<file path="src/rtl/cpu_pkg.sv">
// cpu_pkg: shared sequencer state encoding, unit indices, opcode constants and IR field positions.
package cpu_pkg;

    typedef enum logic [2:0] {
        S_IDLE,
        S_FETCH,
        S_DECODE,
        S_DISPATCH,
        S_WAIT,
        S_ADVANCE,
        S_HALT
    } seq_state_t;

    localparam logic [1:0] UNIT_ALU  = 2'd0;
    localparam logic [1:0] UNIT_LDST = 2'd1;
    localparam logic [1:0] UNIT_BR   = 2'd2;
    localparam logic [1:0] UNIT_MOVE = 2'd3;

    localparam logic [3:0] OP_NOP  = 4'b0000;
    localparam logic [3:0] OP_HALT = 4'b1111;

    localparam int OP_MSB = 15;
    localparam int OP_LSB = 12;
    localparam int P1_MSB = 11;
    localparam int P1_LSB = 6;
    localparam int P2_MSB = 5;
    localparam int P2_LSB = 0;

    // One-hot unit select to binary index; input is guaranteed one-hot or zero.
    function automatic logic [1:0] unit_index(input logic [3:0] oh);
        return {oh[3] | oh[2], oh[3] | oh[1]};
    endfunction

endpackage

</file>
<file path="src/rtl/instr_decode.sv">
// instr_decode: combinational opcode classifier.
//   opcode_i      : IR opcode field
//   is_nop_o      : opcode is NOP
//   is_halt_o     : opcode is HALT
//   unit_onehot_o : bit0 ALU (0001-0111), bit1 LDST (10xx), bit2 BRANCH (110x), bit3 MOVE (1110)
module instr_decode
    import cpu_pkg::*;
(
    input  logic [3:0] opcode_i,
    output logic       is_nop_o,
    output logic       is_halt_o,
    output logic [3:0] unit_onehot_o
);

    assign is_nop_o  = opcode_i == OP_NOP;
    assign is_halt_o = opcode_i == OP_HALT;
    assign unit_onehot_o = {
        opcode_i == 4'b1110,
        opcode_i[3:1] == 3'b110,
        opcode_i[3:2] == 2'b10,
        !opcode_i[3] && !is_nop_o
    };

endmodule

</file>
<file path="src/rtl/instr_sequencer.sv">
// instr_sequencer: fetch/decode/dispatch sequencer that starts one execution unit at a time.
//   clk, reset        : clock, asynchronous active-high reset
//   run               : level enable, sampled in IDLE and ADVANCE
//   mem_rd/mem_rdata/mem_valid : program memory fetch at address pc
//   pc                : program counter, wraps modulo 2^PC_W
//   opCode/para1/para2: IR fields, stable from DECODE through ADVANCE
//   unit_start/unit_done : one-hot start pulse and per-unit done pulse
//   pc_load/pc_target : branch redirect, honoured only with unit_done[2]
//   busy/halted/fault : status; fault is sticky
// Build option SEQ_WATCHDOG_EN: WAIT longer than WDOG_CYCLES faults and halts.
module instr_sequencer
    import cpu_pkg::*;
#(
    parameter int PC_W        = 8,
    parameter int WDOG_CYCLES = 32
) (
    input  logic            clk,
    input  logic            reset,
    input  logic            run,
    output logic            mem_rd,
    input  logic [15:0]     mem_rdata,
    input  logic            mem_valid,
    output logic [PC_W-1:0] pc,
    output logic [3:0]      opCode,
    output logic [5:0]      para1,
    output logic [5:0]      para2,
    output logic [3:0]      unit_start,
    input  logic [3:0]      unit_done,
    input  logic            pc_load,
    input  logic [PC_W-1:0] pc_target,
    output logic            busy,
    output logic            halted,
    output logic            fault
);

    seq_state_t      state_q, state_d;
    logic [15:0]     ir_q;
    logic [PC_W-1:0] pc_q;
    logic [PC_W-1:0] br_tgt_q;
    logic            br_pend_q;
    logic [1:0]      idx_q;
    logic            mem_rd_q;
    logic            busy_q;
    logic            halted_q;
    logic [3:0]      unit_start_q;
    logic            is_nop;
    logic            is_halt;
    logic [3:0]      unit_oh;
    logic            done_sel;
    logic            wdog_trip;

    instr_decode u_decode (
        .opcode_i     (ir_q[OP_MSB:OP_LSB]),
        .is_nop_o     (is_nop),
        .is_halt_o    (is_halt),
        .unit_onehot_o(unit_oh)
    );

    // Only the dispatched unit's done counts; other done bits are ignored.
    assign done_sel = unit_done[idx_q];

`ifdef SEQ_WATCHDOG_EN
    localparam int WD_W = $clog2(WDOG_CYCLES + 1);
    logic [WD_W-1:0] wdog_q;
    logic            fault_q;

    // Counter is zero on WAIT entry; trips in the WDOG_CYCLES-th WAIT cycle.
    assign wdog_trip = state_q == S_WAIT && !done_sel && wdog_q == WD_W'(WDOG_CYCLES - 1);

    always_ff @(posedge clk or posedge reset) begin
        if (reset) begin
            wdog_q  <= '0;
            fault_q <= 1'b0;
        end else begin
            wdog_q  <= state_q == S_WAIT ? wdog_q + 1'b1 : '0;
            fault_q <= fault_q | wdog_trip;
        end
    end

    assign fault = fault_q;
`else
    assign wdog_trip = 1'b0;
    assign fault     = 1'b0;
`endif

    always_comb begin
        state_d = state_q;
        case (state_q)
            S_IDLE:     state_d = run ? S_FETCH : S_IDLE;
            S_FETCH:    state_d = mem_valid ? S_DECODE : S_FETCH;
            S_DECODE:   state_d = is_halt ? S_HALT : is_nop ? S_ADVANCE : S_DISPATCH;
            S_DISPATCH: state_d = S_WAIT;
            S_WAIT:     state_d = done_sel ? S_ADVANCE : wdog_trip ? S_HALT : S_WAIT;
            S_ADVANCE:  state_d = run ? S_FETCH : S_IDLE;
            S_HALT:     state_d = S_HALT;
            default:    state_d = S_IDLE;
        endcase
    end

    // Outputs are registered from the next state so they line up with state_q.
    always_ff @(posedge clk or posedge reset) begin
        if (reset) begin
            state_q      <= S_IDLE;
            ir_q         <= '0;
            pc_q         <= '0;
            br_tgt_q     <= '0;
            br_pend_q    <= 1'b0;
            idx_q        <= '0;
            mem_rd_q     <= 1'b0;
            busy_q       <= 1'b0;
            halted_q     <= 1'b0;
            unit_start_q <= '0;
        end else begin
            state_q      <= state_d;
            mem_rd_q     <= state_d == S_FETCH;
            busy_q       <= !(state_d inside {S_IDLE, S_HALT});
            halted_q     <= state_d == S_HALT;
            // DISPATCH is only entered from DECODE, where unit_oh is valid.
            unit_start_q <= state_d == S_DISPATCH ? unit_oh : '0;
            if (state_q == S_FETCH && mem_valid)
                ir_q <= mem_rdata;
            if (state_q == S_DECODE)
                idx_q <= unit_index(unit_oh);
            if (state_q == S_WAIT && done_sel && idx_q == UNIT_BR && pc_load) begin
                br_pend_q <= 1'b1;
                br_tgt_q  <= pc_target;
            end
            if (state_q == S_ADVANCE) begin
                pc_q      <= br_pend_q ? br_tgt_q : pc_q + PC_W'(1);
                br_pend_q <= 1'b0;
            end
        end
    end

    assign mem_rd     = mem_rd_q;
    assign pc         = pc_q;
    assign opCode     = ir_q[OP_MSB:OP_LSB];
    assign para1      = ir_q[P1_MSB:P1_LSB];
    assign para2      = ir_q[P2_MSB:P2_LSB];
    assign unit_start = unit_start_q;
    assign busy       = busy_q;
    assign halted     = halted_q;

endmodule

</file>
<file path="config.mk">
export PLATFORM = asap7
export DESIGN_NAME = instr_sequencer
export DESIGN_NICKNAME = d
export VERILOG_FILES = /design/src/rtl/cpu_pkg.sv /design/src/rtl/instr_decode.sv /design/src/rtl/instr_sequencer.sv
export SDC_FILE = /design/constraint.sdc
export NUM_CORES = 1
export LEC_CHECK = 0
export ABC_AREA = 1
export BUFFER_PORTS_ARGS = -buffer_cell BUFx4_ASAP7_75t_R
export CAP_MARGIN = 20
export CORE_ASPECT_RATIO = 0.9
export CORE_UTILIZATION = 30
export CORNER = TC
export CTS_BUF_LIST = BUFx8_ASAP7_75t_R BUFx16f_ASAP7_75t_R
export CTS_CLUSTER_SIZE = 20
export DETAILED_ROUTE_END_ITERATION = 10
export PLACE_DENSITY_LB_ADDON = 0.2
export SLEW_MARGIN = 10
export SYNTH_ARGS = -nofsm -noshare
export SYNTH_HDL_FRONTEND = slang
export SYNTH_SLANG_ARGS = --single-unit
</file>
<file path="constraint.sdc">
# times in ps, capacitances in fF
create_clock -name clk -period 688 [get_ports clk]
set_input_delay 103.2 -clock clk [delete_from_list [all_inputs] [get_ports clk]]
set_output_delay 103.2 -clock clk [all_outputs]
set_load 10 [all_outputs]
</file>
Word level (Yosys, flattened, before mapping)
Index checks and enable logic that the tools add are counted.

Equal/unequal tests: 14. Muxes and demuxes: 12. Bitwise gates (word level): 2. Order comparisons: 1. Reduce and logical (&&, ||, !) cells: 14. Add/subtract/negate cells: 1.

Operators with widths (count): case mux 3 bit (6 select lines) (1); == test 3 bit, second input constant (5); == test 3 x 2 -> 1 bit, second input constant (3); adder 8 x 1 -> 8 bit, second input constant (1); == test 4 bit, second input constant (2); 2-to-1 mux 8 bit (1); == test 3 x 1 -> 1 bit, second input constant (2); zero test 3 bit (2); 2-to-1 mux 3 bit (2); logical AND 1 bit (5); 2-to-1 mux 1 bit (5); == test 2 bit, second input constant (2); zero test 4 bit (1); 2-to-1 mux 4 bit (1); nonzero test 2 bit (2); zero test 1 bit (3); less-than comparator 2 x 3 -> 1 bit, second input constant (1); binary-select mux 1 bit (select 2 bit) (1); 2-to-1 mux 2 bit (1); OR 1 bit (2); OR reduction 2 bit (1).

Input bits: 33. Output and inout port bits: 32. Register bits: 45.

Longest topological paths before layout
Gate-level depths: netlist of run 1.

Word-level depth: 7. Depth in mapped cells: 8. Gate-level depth less buffers: 8.

By module
From an unflattened synthesis of run 1, not the netlist that was laid out.

Cell total of the unflattened synthesis: 254. Area, all modules: 34.744 um2.

Modules (own cells, without submodules): instr_sequencer (area each 33.592 um2, cells an instance 242, seq. area each 17.059 um2, times used 1); instr_decode (area each 1.152 um2, cells an instance 12, seq. area each 0.000 um2, times used 1).

Least setup slack after synthesis of run 1
OpenSTA, ideal clock, no wires.

Kind: reg-to-reg. Start: reg state_q[0]. End: reg unit_start_q[0], in the netlist unit_start[0]. Buffers on the path: 1. Setup slack: 424.7 ps. Setup time: 28.6 ps. Stages on the path, launching flop included: 9. Arrival: 234.7 ps. Period minus slack after synthesis: 263.3 ps. Path through: DFFASRHQNx1 > INVx4 > AND3x1 > BUFx6f > AND2x2 > NOR2x1 > NAND2x1 > OAI21x1 > NOR2x1.

Cells in the longest elaborated chain, start to end: 5. Elaborated cells on any way between the ends: 11. Those cells by class: 7 x eq/ne; 2 x mux; 2 x reduce/logical.

RTL lines: start, declared (line instr_sequencer.sv:36) `seq_state_t state_q, state_d;`; start signal, assigned (line instr_sequencer.sv:114) `state_q <= state_d;`; == test 3 bit or zero test 3 bit (tied branches) (line instr_sequencer.sv:88) `case (state_q)`; OR reduction 2 bit (no line); case mux 3 bit (6 select lines) (*) (line instr_sequencer.sv:88); == test 3 x 2 -> 1 bit (*) (line instr_sequencer.sv:119) `unit_start_q <= state_d == S_DISPATCH ? unit_oh : '0;`; 2-to-1 mux 4 bit (*) (line instr_sequencer.sv:119); end signal, assigned (line instr_sequencer.sv:119); end, declared (line instr_sequencer.sv:45) `logic [3:0] unit_start_q;`.

Mark *: on every way between the ends. The rest lies on a longest branch, timed or not. A chain may end at the register's enable or synchronous reset.

Worst setup path after layout of run 1
Start: reg state_q[0]. End: reg unit_start_q[1], in the netlist unit_start[1].

Cells in the longest elaborated chain, start to end: 5. Elaborated cells on any way between the ends: 11. Those cells by class: 7 x eq/ne; 2 x mux; 2 x reduce/logical.

RTL lines (line): == test 3 bit or zero test 3 bit (tied branches) (instr_sequencer.sv:88); OR reduction 2 bit (no line); case mux 3 bit (6 select lines) (*) (instr_sequencer.sv:88); net state_d[1] (instr_sequencer.sv:36); == test 3 x 2 -> 1 bit (*) (instr_sequencer.sv:119); 2-to-1 mux 4 bit (*) (instr_sequencer.sv:119).

Mark *: on every way through the listed nets, which the timed path passes. The rest lies on a longest branch.

==> impl_metrics.json, run 1 <==
{
  "status": "completed",
  "clockBufferDepth": 2,
  "max_slew_margin_pct": 38.3,
  "fp.dieH_um": 12.1,
  "postSynthCellCount": 247,
  "core-area_sq_um": 112,
  "power_frac_comb_pct": 55.5,
  "floorplan.initialDensity_pct": 30.5,
  "post-route-drc-count": 0,
  "ant_nets": 0,
  "worstPathArrival_ps": 378,
  "drive_gt1_share_pct": 24.9,
  "seq_area_frac_synth_pct": 50.1,
  "clkLatencyLatePin_ps": 49,
  "finalMaxSlewViolations": 0,
  "critPathMaxFanout": 18,
  "min_path_type": "flop to flop",
  "maxCapViolations": 0,
  "routed_via_density": 5.46,
  "seqPwrFrac_pct": 31.7,
  "worstSetupPathType": "flop to flop",
  "cts_resized": 0,
  "dr_wl_m3_um": 292,
  "max_freq_mhz": 2870,
  "vias": 2330,
  "dr.pass1.iters": 4,
  "utilization_pct": 40.3,
  "swShare_pct": 48.1,
  "hold_violations": 0,
  "drtIter0Drc": 48,
  "yosysUniqueCellTypes": 27,
  "nets": 385,
  "m2_length_um": 264,
  "multiInputGateArea_sq_um": 13.6,
  "m4_length_um": 63,
  "final_common_cell": "BUFx4",
  "path_clk_slew_ps": 18,
  "reg2reg_depth": 6,
  "hpwl_um": 513,
  "fin_ws_ps": 340,
  "dpl_worst_slack_ps": 335,
  "die_w_um": 13.2,
  "whs_path_depth": 1,
  "ios": 65,
  "switchingPower_uw": 218,
  "synth_area_per_cell_sq_um": 0.138,
  "grt_pass1_vias": 2311,
  "cts_tree": "done",
  "setup_viol": 0,
  "p_per_area_nw_per_um2": 10100,
  "grt_overflow": 0,
  "clock-sinks": 45,
  "cts_buffers": 5,
  "area_delta_synth_final_pct": 32.1,
  "rows": 37,
  "cts-htree-levels": 2,
  "setup-tns-final_ps": 0,
  "grt_max_degree": 46,
  "die-area_sq_um": 160,
  "p_leak_uw": 0.0317,
  "rsz0062_at_grt": "false",
  "grt_pass1_wl_um": 1090,
  "mostFrequentLayoutCells": "BUFx4, INVx1, DFFASRHQNx1, TIEHIx1, AO21x1",
  "antenna_cells": 0,
  "intPower_uw": 235,
  "peakVddDrop_mv": 3.80,
  "cts_root_buf": "BUFx8",
  "wire_per_inst_um": 1.51,
  "hold_buffers": 0,
  "p_clk_share_pct": 12.8,
  "tightest_slew_ps": 197,
  "synth_warnings": 1,
  "nFillCells": 600,
  "crit_required_ps": 718,
  "drt_wl_total_um": 646,
  "postCtsSetupBuffers": 0,
  "whs_ps": 56.6,
  "grt_use_total_pct": 5.21,
  "period_minus_slack_ps": 348,
  "gp_congestion": 0.522,
  "portBuffers": 63,
  "start_kind": "flop",
  "finalClockSkew_ps": 2.69,
  "regArea_sq_um": 17.1,
  "synth_area_sq_um": 34.1,
  "fin_crit_sh_pct": 50.6,
  "endpoint_kind": "flop",
  "ys_ff_latch": 45
}
[flip-flops by register name (all words and copies together), names as in the netlist]
name / cells
halted: 1
ir_q: 16
unit_start: 4
idx_q: 2
br_tgt_q: 8
state_q: 3
pc: 8
mem_rd: 1
br_pend_q: 1
busy: 1
[power by group through the flow]
stage                     registers, uW  clock network (uW)  logic (uW)
final                               144                57.8         251
after detailed placement            146                   0         253
after global routing                146                61.3         263
after global placement              145                   0         253
after CTS                           144                59.0         254
after floorplan                     141                   0         204
[final timing paths]
check / startpoint / endpoint / slack [ps]
max reg2reg: state_q[0] / unit_start[1] / 340
max: state_q[0] / unit_start[1] / 340
min in group asynchronous: reset / ir_q[7] / 102
min: pc[7] / pc[7] / 57
max in group asynchronous: reset / pc[1] / 543
min reg2reg: pc[7] / pc[7] / 57
[cell type report]
cell class                 instances  area share (%)
tie                               46            4.47
multi-input combinational        135            30.2
tap                               74            4.80
sequential                        45            37.9
timing repair buffer              63            14.3
clock inverter                     2           0.357
clock buffer                       6            2.33
inverter                          56            5.58
[critical path, cell delays in order, from the launching register on]
cell and delay (ps):
DFFASRHQNx1 88, INVx4 19, AND3x1 81, NAND2x2 55
OAI21x1 33, OAI21x1 31, NOR2x1 15
[cell families after synthesis]
kind of cell           after synthesis  synth area share, %
AOI/OAI and AO/OA                   67                 20.9
and+or+nand+nor                     68                 19.0
buffers and inverters               65                 9.72
other                                2                0.257
DFF                                 45                 50.1
[cell usage after synthesis (all sizes together)]
cell type	number	area, sq um
BUF	9	0.816
TIEHI	1	0.0437
TIELO	1	0.0437
AO21	27	2.36
OA211	1	0.117
NAND3	3	0.481
AOI22	2	0.292
AND3	21	1.84
NAND2	17	1.60
OAI21	21	2.45
OAI22	1	0.146
OR3	1	0.0875
OR2	1	0.0875
AOI211	1	0.175
AND2	4	0.408
OA21	6	0.612
NOR3	2	0.321
DFFASRHQN	45	17.1
NOR2	19	1.66
AOI21	7	0.816
INV	56	2.49
OA22	1	0.146
[per-stage QoR]
| step | instance area [sq um] | std cells | power (uW) |
|---|---|---|---|
| 3_3_place_gp | 43.8 | 419 | 398 |
| 6_report | 45.0 | 427 | 453 |
| 2_1_floorplan | 36.0 | 291 | 345 |
| 5_1_grt | 45.0 | 427 | 470 |
| 4_1_cts | 45.0 | 427 | 457 |
| 3_5_place_dp | 43.8 | 419 | 399 |
[metal layers]
layer	up-vias	share of wire (%)	GRT usage, %
M4	31	9.8	2.88
M5	0	4.0	1.74
M1	937	-	-
M6	0	0	0
M7	-	0	0
M2	1256	41	11.5
M3	106	45	9.61
Note: power is estimated with default switching activity, not from simulation.
==> run 2, diff against run 1 <==
==> constraint.sdc (replaced) <==
# times in ps, capacitances in fF
create_clock -name clk -period 320 [get_ports clk]
set_input_delay 48 -clock clk [delete_from_list [all_inputs] [get_ports clk]]
set_output_delay 48 -clock clk [all_outputs]
set_load 10 [all_outputs]
==> run 2 against run 1 <==
Non-clock buffer count grew 4. Maximum frequency grew 27%. Global-route usage about the same. Combinational power increased by 120%. Core utilization up 0.25 points. Setup slack worse by 290 ps. Count of clock-buffer cells in the layout down 1. Sequential cell count unchanged. Critical path depth stayed put. Clock skew rose by 0.28 ps. Clock power up 100%.
==> impl_metrics.json, run 2 (synthesis results as in run 1) <==
{
  "grt_use_total_pct": 5.20,
  "finalClockSkew_ps": 2.98,
  "nets": 389,
  "tightest_slew_ps": 200,
  "min_path_type": "input pin to flop",
  "reg2reg_depth": 6,
  "hold_buffers": 0,
  "grt_max_degree": 46,
  "cts-htree-levels": 2,
  "fin_crit_sh_pct": 85.5,
  "drtIter0Drc": 28,
  "final_common_cell": "BUFx4",
  "cts_buffers": 5,
  "dr.pass1.iters": 2,
  "fp.dieH_um": 12.1,
  "path_clk_slew_ps": 18,
  "timing.rr.end": "unit_start[2]",
  "drive_gt1_share_pct": 25.8,
  "crit_path_end": "unit_start[2]",
  "ant_nets": 0,
  "finalInstanceArea_sq_um": 45.3,
  "worstSetupPathType": "flop to flop",
  "ios": 65,
  "cp.depth": 6,
  "die_w_um": 13.2,
  "hold_violations": 0,
  "rows": 37,
  "grt_pass1_wl_um": 1090,
  "cts_resized": 0,
  "antenna_cells": 0,
  "utilization_pct": 40.5,
  "maxCapViolations": 0,
  "rr_startpoint": "state_q[0]",
  "wire_per_inst_um": 1.48,
  "reg2reg_setup_slack_ps": 46,
  "p_leak_uw": 0.0322,
  "top_register": "ir_q",
  "vias": 2363,
  "max_freq_mhz": 3660,
  "critPathMaxFanout": 17,
  "area_delta_synth_final_pct": 32.9,
  "cts_root_buf": "BUFx8",
  "mostFrequentLayoutCells": "BUFx4, INVx1, DFFASRHQNx1, TIEHIx1, AO21x1",
  "crit_required_ps": 353,
  "grt_overflow": 0,
  "core-area_sq_um": 112,
  "hpwl_um": 510,
  "peakVddDrop_mv": 7.60,
  "post_dp_cell_area_sq_um": 44.1,
  "largest_reg_flops": 16,
  "floorplan.initialDensity_pct": 30.5,
  "max_slew_margin_pct": 37.6,
  "period_minus_slack_ps": 274,
  "grt_pass1_vias": 2360,
  "die-area_sq_um": 160,
  "finalMaxSlewViolations": 0,
  "cp_cell_sequence": "INVx4, AND3x1, NAND2x2, OAI21x1, OAI21x1, NOR2x1",
  "critPathMostFrequentCell": "OAI21x1",
  "setup_viol": 0,
  "worstPathArrival_ps": 306,
  "clkLatencyLatePin_ps": 49,
  "clockBufferDepth": 2,
  "cp_num_buf_inv": 1,
  "postCtsSetupBuffers": 0,
  "crit_slowest_cell": "DFFASRHQNx1",
  "p_per_area_nw_per_um2": 21500,
  "drt_wl_total_um": 638,
  "cts_tree": "done",
  "clock-sinks": 45,
  "crit_start": "state_q[0]",
  "post-route-drc-count": 0,
  "start_kind": "flop",
  "gp_congestion": 0.513,
  "rsz0062_at_grt": "false",
  "status": "completed",
  "endpoint_kind": "flop",
  "setup-tns-final_ps": 0,
  "routed_via_density": 5.48,
  "crit_family": "simple AND/OR/NAND/NOR gates",
  "slowest_delay_ps": 88,
  "portBuffers": 63,
  "nFillCells": 620
}
-- run 2: cell count changes in the layout (fill, tap and decap cells not counted), sizes merged --
cell,change
BUF,+3
INV,+1
-- run 2: power breakdown --
part           leakage, uW  internal [uW]  switching [uW]  total [uW]
registers          0.00760            252            54.0         306
logic               0.0231            191             357         548
clock network      0.00150           58.3            60.2         118
total               0.0322            501             471         972
-- run 2: how the worst min path moves through the flow --
stage,end,cells past startpoint,from
after floorplan,mem_rd,2,run
after global placement,pc[7],1,pc[7]
after detailed placement,pc[7],1,pc[7]
after CTS,br_tgt_q[7],3,pc_target[7]
after global routing,br_tgt_q[6],3,pc_target[6]
final,br_tgt_q[7],3,pc_target[7]
-- run 2: metal layers --
metal	vias to the layer above	track usage, %	wire length [um]
M1	945	-	-
M2	1268	11.8	261
M3	117	9.56	288
M4	33	2.71	63
M5	0	1.64	24
M6	0	0	0
M7	-	0	0
-- run 2: through the flow --
step | cells | setup WS [ps] | hold slack, ps | total power, uW
floorplan | 291 | 56.7 | 51.7 | 742
global placement | 423 | 44.1 | 56.3 | 862
detailed placement | 423 | 41.2 | 56.9 | 863
CTS | 431 | 45.3 | 23.4 | 982
global route | 431 | 34.7 | 23.1 | 1010
finish | 431 | 46.5 | 23.9 | 972
-- run 2: cell type report --
cell class                      count  area [sq um]  share of cell area (%)
Clock inverter                      3         0.262                   0.580
Multi-Input combinational cell    135          13.6                    30.1
Inverter                           56          2.51                    5.54
Tap cell                           74          2.16                    4.77
Sequential cell                    45          17.1                    37.7
Tie cell                           46          2.01                    4.45
Timing Repair Buffer               67          6.78                    15.0
Clock buffer                        5         0.875                    1.93
-- run 2: worst min-delay path: cells and delay by family --
| family | cells | cell delay (ps) |
|---|---|---|
| compound gates | 1 | 9 |
| buf+inv | 2 | 31 |
==> run 3, diff against run 2 <==
--- a/config.mk
+++ b/config.mk
@@ -8,8 +8,8 @@
 export ABC_AREA = 1
 export BUFFER_PORTS_ARGS = -buffer_cell BUFx4_ASAP7_75t_R
 export CAP_MARGIN = 20
-export CORE_ASPECT_RATIO = 0.9
-export CORE_UTILIZATION = 30
+export CORE_ASPECT_RATIO = 2
+export CORE_UTILIZATION = 45
 export CORNER = TC
 export CTS_BUF_LIST = BUFx8_ASAP7_75t_R BUFx16f_ASAP7_75t_R
 export CTS_CLUSTER_SIZE = 20
@@ -18,4 +18,6 @@
 export SLEW_MARGIN = 10
 export SYNTH_ARGS = -nofsm -noshare
 export SYNTH_HDL_FRONTEND = slang
+export SYNTH_HIERARCHICAL = 1
+export SYNTH_MINIMUM_KEEP_SIZE = 0
 export SYNTH_SLANG_ARGS = --single-unit
==> run 3 against run 2 <==
Setup slack gained 2.2 ps. Wire length grew 1.9%. Count of clock-buffer cells in the layout grew 1. Hold slack improved by 0.43 ps. Highest routed layer unchanged. Clock power rose by 4%. Combinational power increased by 7.8%.
==> impl_metrics.json, run 3 <==
{
  "antenna_cells": 0,
  "vias": 2378,
  "seqPwrFrac_pct": 29.7,
  "max_freq_mhz": 3690,
  "fin_crit_sh_pct": 84.8,
  "grt_use_total_pct": 7.38,
  "seq_area_frac_synth_pct": 49.1,
  "synth_top_cell_by_area": "DFFASRHQNx1",
  "whs_ps": 24.4,
  "wire_per_inst_um": 1.43,
  "max_slew_margin_pct": 38.7,
  "post-route-drc-count": 0,
  "finalClockSkew_ps": 2.52,
  "tightest_slew_ps": 196,
  "synth_most_common_cell": "INVx1",
  "p_leak_uw": 0.0318,
  "ios": 65,
  "rr_startpoint": "state_q[0]",
  "ant_nets": 0,
  "yosysUniqueCellTypes": 27,
  "p_clk_share_pct": 12.1,
  "largest_reg_flops": 16,
  "reg2reg_setup_slack_ps": 49,
  "postSynth.asyncResetShare_pct": 100,
  "area_delta_synth_final_pct": 33.4,
  "synthTopCellsByArea": "DFFASRHQNx1, INVx1, AO21x1",
  "setup_viol": 0,
  "portBuffers": 63,
  "clkLatencyLatePin_ps": 49,
  "min-delay-start": "pc_target[3]",
  "regArea_sq_um": 17.1,
  "finalInstanceArea_sq_um": 46.3,
  "hpwl_um": 532,
  "ys_ff_latch": 45,
  "rsz0062_at_grt": "false",
  "hold_path_end": "br_tgt_q[3]",
  "yosys.area.top_type_share_pct": 49.1,
  "setup-tns-final_ps": 0,
  "mostFrequentLayoutCells": "BUFx4, INVx1, DFFASRHQNx1, TIEHIx1, AO21x1",
  "period_minus_slack_ps": 271,
  "endpoint_kind": "flop",
  "cts-htree-levels": 2,
  "switchingPower_uw": 492,
  "grt_overflow": 0,
  "fp.dieH_um": 14.4,
  "hold_buffers": 0,
  "top_register": "ir_q",
  "power_frac_comb_pct": 58.2,
  "worstSetupPathType": "flop to flop",
  "cts_tree": "done",
  "synth_ff_type": "DFFASRHQNx1",
  "synth_area_sq_um": 34.7,
  "crit_required_ps": 350,
  "die_w_um": 8.21,
  "intPower_uw": 524,
  "routed_via_density": 5.25,
  "p_per_area_nw_per_um2": 21900,
  "core-area_sq_um": 74.8,
  "drt_wl_total_um": 650,
  "cts_root_buf": "BUFx8",
  "nets": 395,
  "final_cells": 453,
  "maxCapViolations": 0,
  "swShare_pct": 48.4,
  "rows": 45,
  "cts_buffers": 5,
  "placed_cells": 445,
  "cts_resized": 0,
  "path_clk_slew_ps": 17,
  "post_dp_cell_area_sq_um": 45.1,
  "worstPathArrival_ps": 302,
  "postCtsSetupBuffers": 0,
  "status": "completed",
  "drive_gt1_share_pct": 25.6,
  "grt_max_degree": 46,
  "multiInputGateArea_sq_um": 13.9,
  "start_kind": "flop",
  "clockBufferDepth": 2,
  "hold_violations": 0,
  "synth_area_per_cell_sq_um": 0.137,
  "finalMaxSlewViolations": 0,
  "clock-sinks": 45,
  "min_path_type": "input pin to flop",
  "final_common_cell": "BUFx4",
  "finalPower_uw": 1020,
  "grt_pass1_vias": 2484,
  "yosys-top-cells-count": "INVx1, DFFASRHQNx1, AO21x1",
  "postSynthCellCount": 254,
  "gp_congestion": 0.526,
  "dr.pass1.iters": 3,
  "peakVddDrop_mv": 3.54,
  "floorplan.initialDensity_pct": 46.5,
  "grt_pass1_wl_um": 1100,
  "nFillCells": 402,
  "die-area_sq_um": 118,
  "drtIter0Drc": 30,
  "critPathMaxFanout": 17,
  "timing.rr.end": "unit_start[2]",
  "reg2reg_depth": 6,
  "synth_warnings": 33,
  "whs_path_depth": 3
}
==> run 3: how the worst max path moves through the flow <==
stage                          start       endpoint  slack [ps]  cells after the start
after global placement    state_q[0]  unit_start[0]          52                      6
final                     state_q[0]  unit_start[2]          49                      6
after floorplan             ir_q[13]         mem_rd          15                      8
after global routing        ir_q[15]  unit_start[2]          39                      9
after detailed placement  state_q[0]  unit_start[2]          46                      6
after CTS                 state_q[0]  unit_start[2]          50                      6
==> run 3: layout make-up <==
| cell class | instances | share of cell area, % |
|---|---|---|
| tap | 90 | 5.66 |
| sequential | 45 | 36.8 |
| clock inverter | 2 | 0.346 |
| tie | 46 | 4.34 |
| timing repair buffer | 68 | 14.8 |
| multi-input combinational | 135 | 29.9 |
| clock buffer | 6 | 2.26 |
| inverter | 61 | 5.82 |
==> run 3: critical path, stage by stage (launching register included) <==
cell	delay [ps]
DFFASRHQNx1	76
INVx2	23
AND3x1	38
NAND2x2	31
AOI21x1	34
OAI21x1	32
NOR2x1	16
==> run 3: kinds of logic after synthesis <==
| logic type | count (synthesis) | synth area share (%) |
|---|---|---|
| flip-flops | 45 | 49.1 |
| AO/OA/AOI/OAI | 66 | 20.4 |
| buffers and inverters | 72 | 10.7 |
| AND/OR/NAND/NOR | 69 | 19.6 |
| other | 2 | 0.252 |
==> run 3: power groups by stage <==
stage               Clock, uW  Combinational (uW)  Sequential [uW]
floorplan                   0                 480              300
global placement            0                 591              305
detailed placement          0                 593              307
CTS                       125                 595              303
global route              129                 616              307
finish                    123                 591              302
==> run 3: metrics by stage <==
step,setup slack [ps],utilization (%)
floorplan,14.6,-
global placement,52.1,60.4
detailed placement,46.1,60.4
CTS,49.7,62.0
global route,38.8,62.0
finish,48.7,62.0
==> run 3: per-layer routing <==
metal / global-route usage, % / routed length, um / share of wire, % / vias up
M1: - / - / - / 963
M2: 12.0 / 192 / 30 / 1283
M3: 17.5 / 378 / 58 / 97
M4: 2.77 / 49 / 7.5 / 35
M5: 3.23 / 30 / 4.6 / 0
M6: 0 / 0 / 0 / 0
M7: 0 / 0 / 0 / -
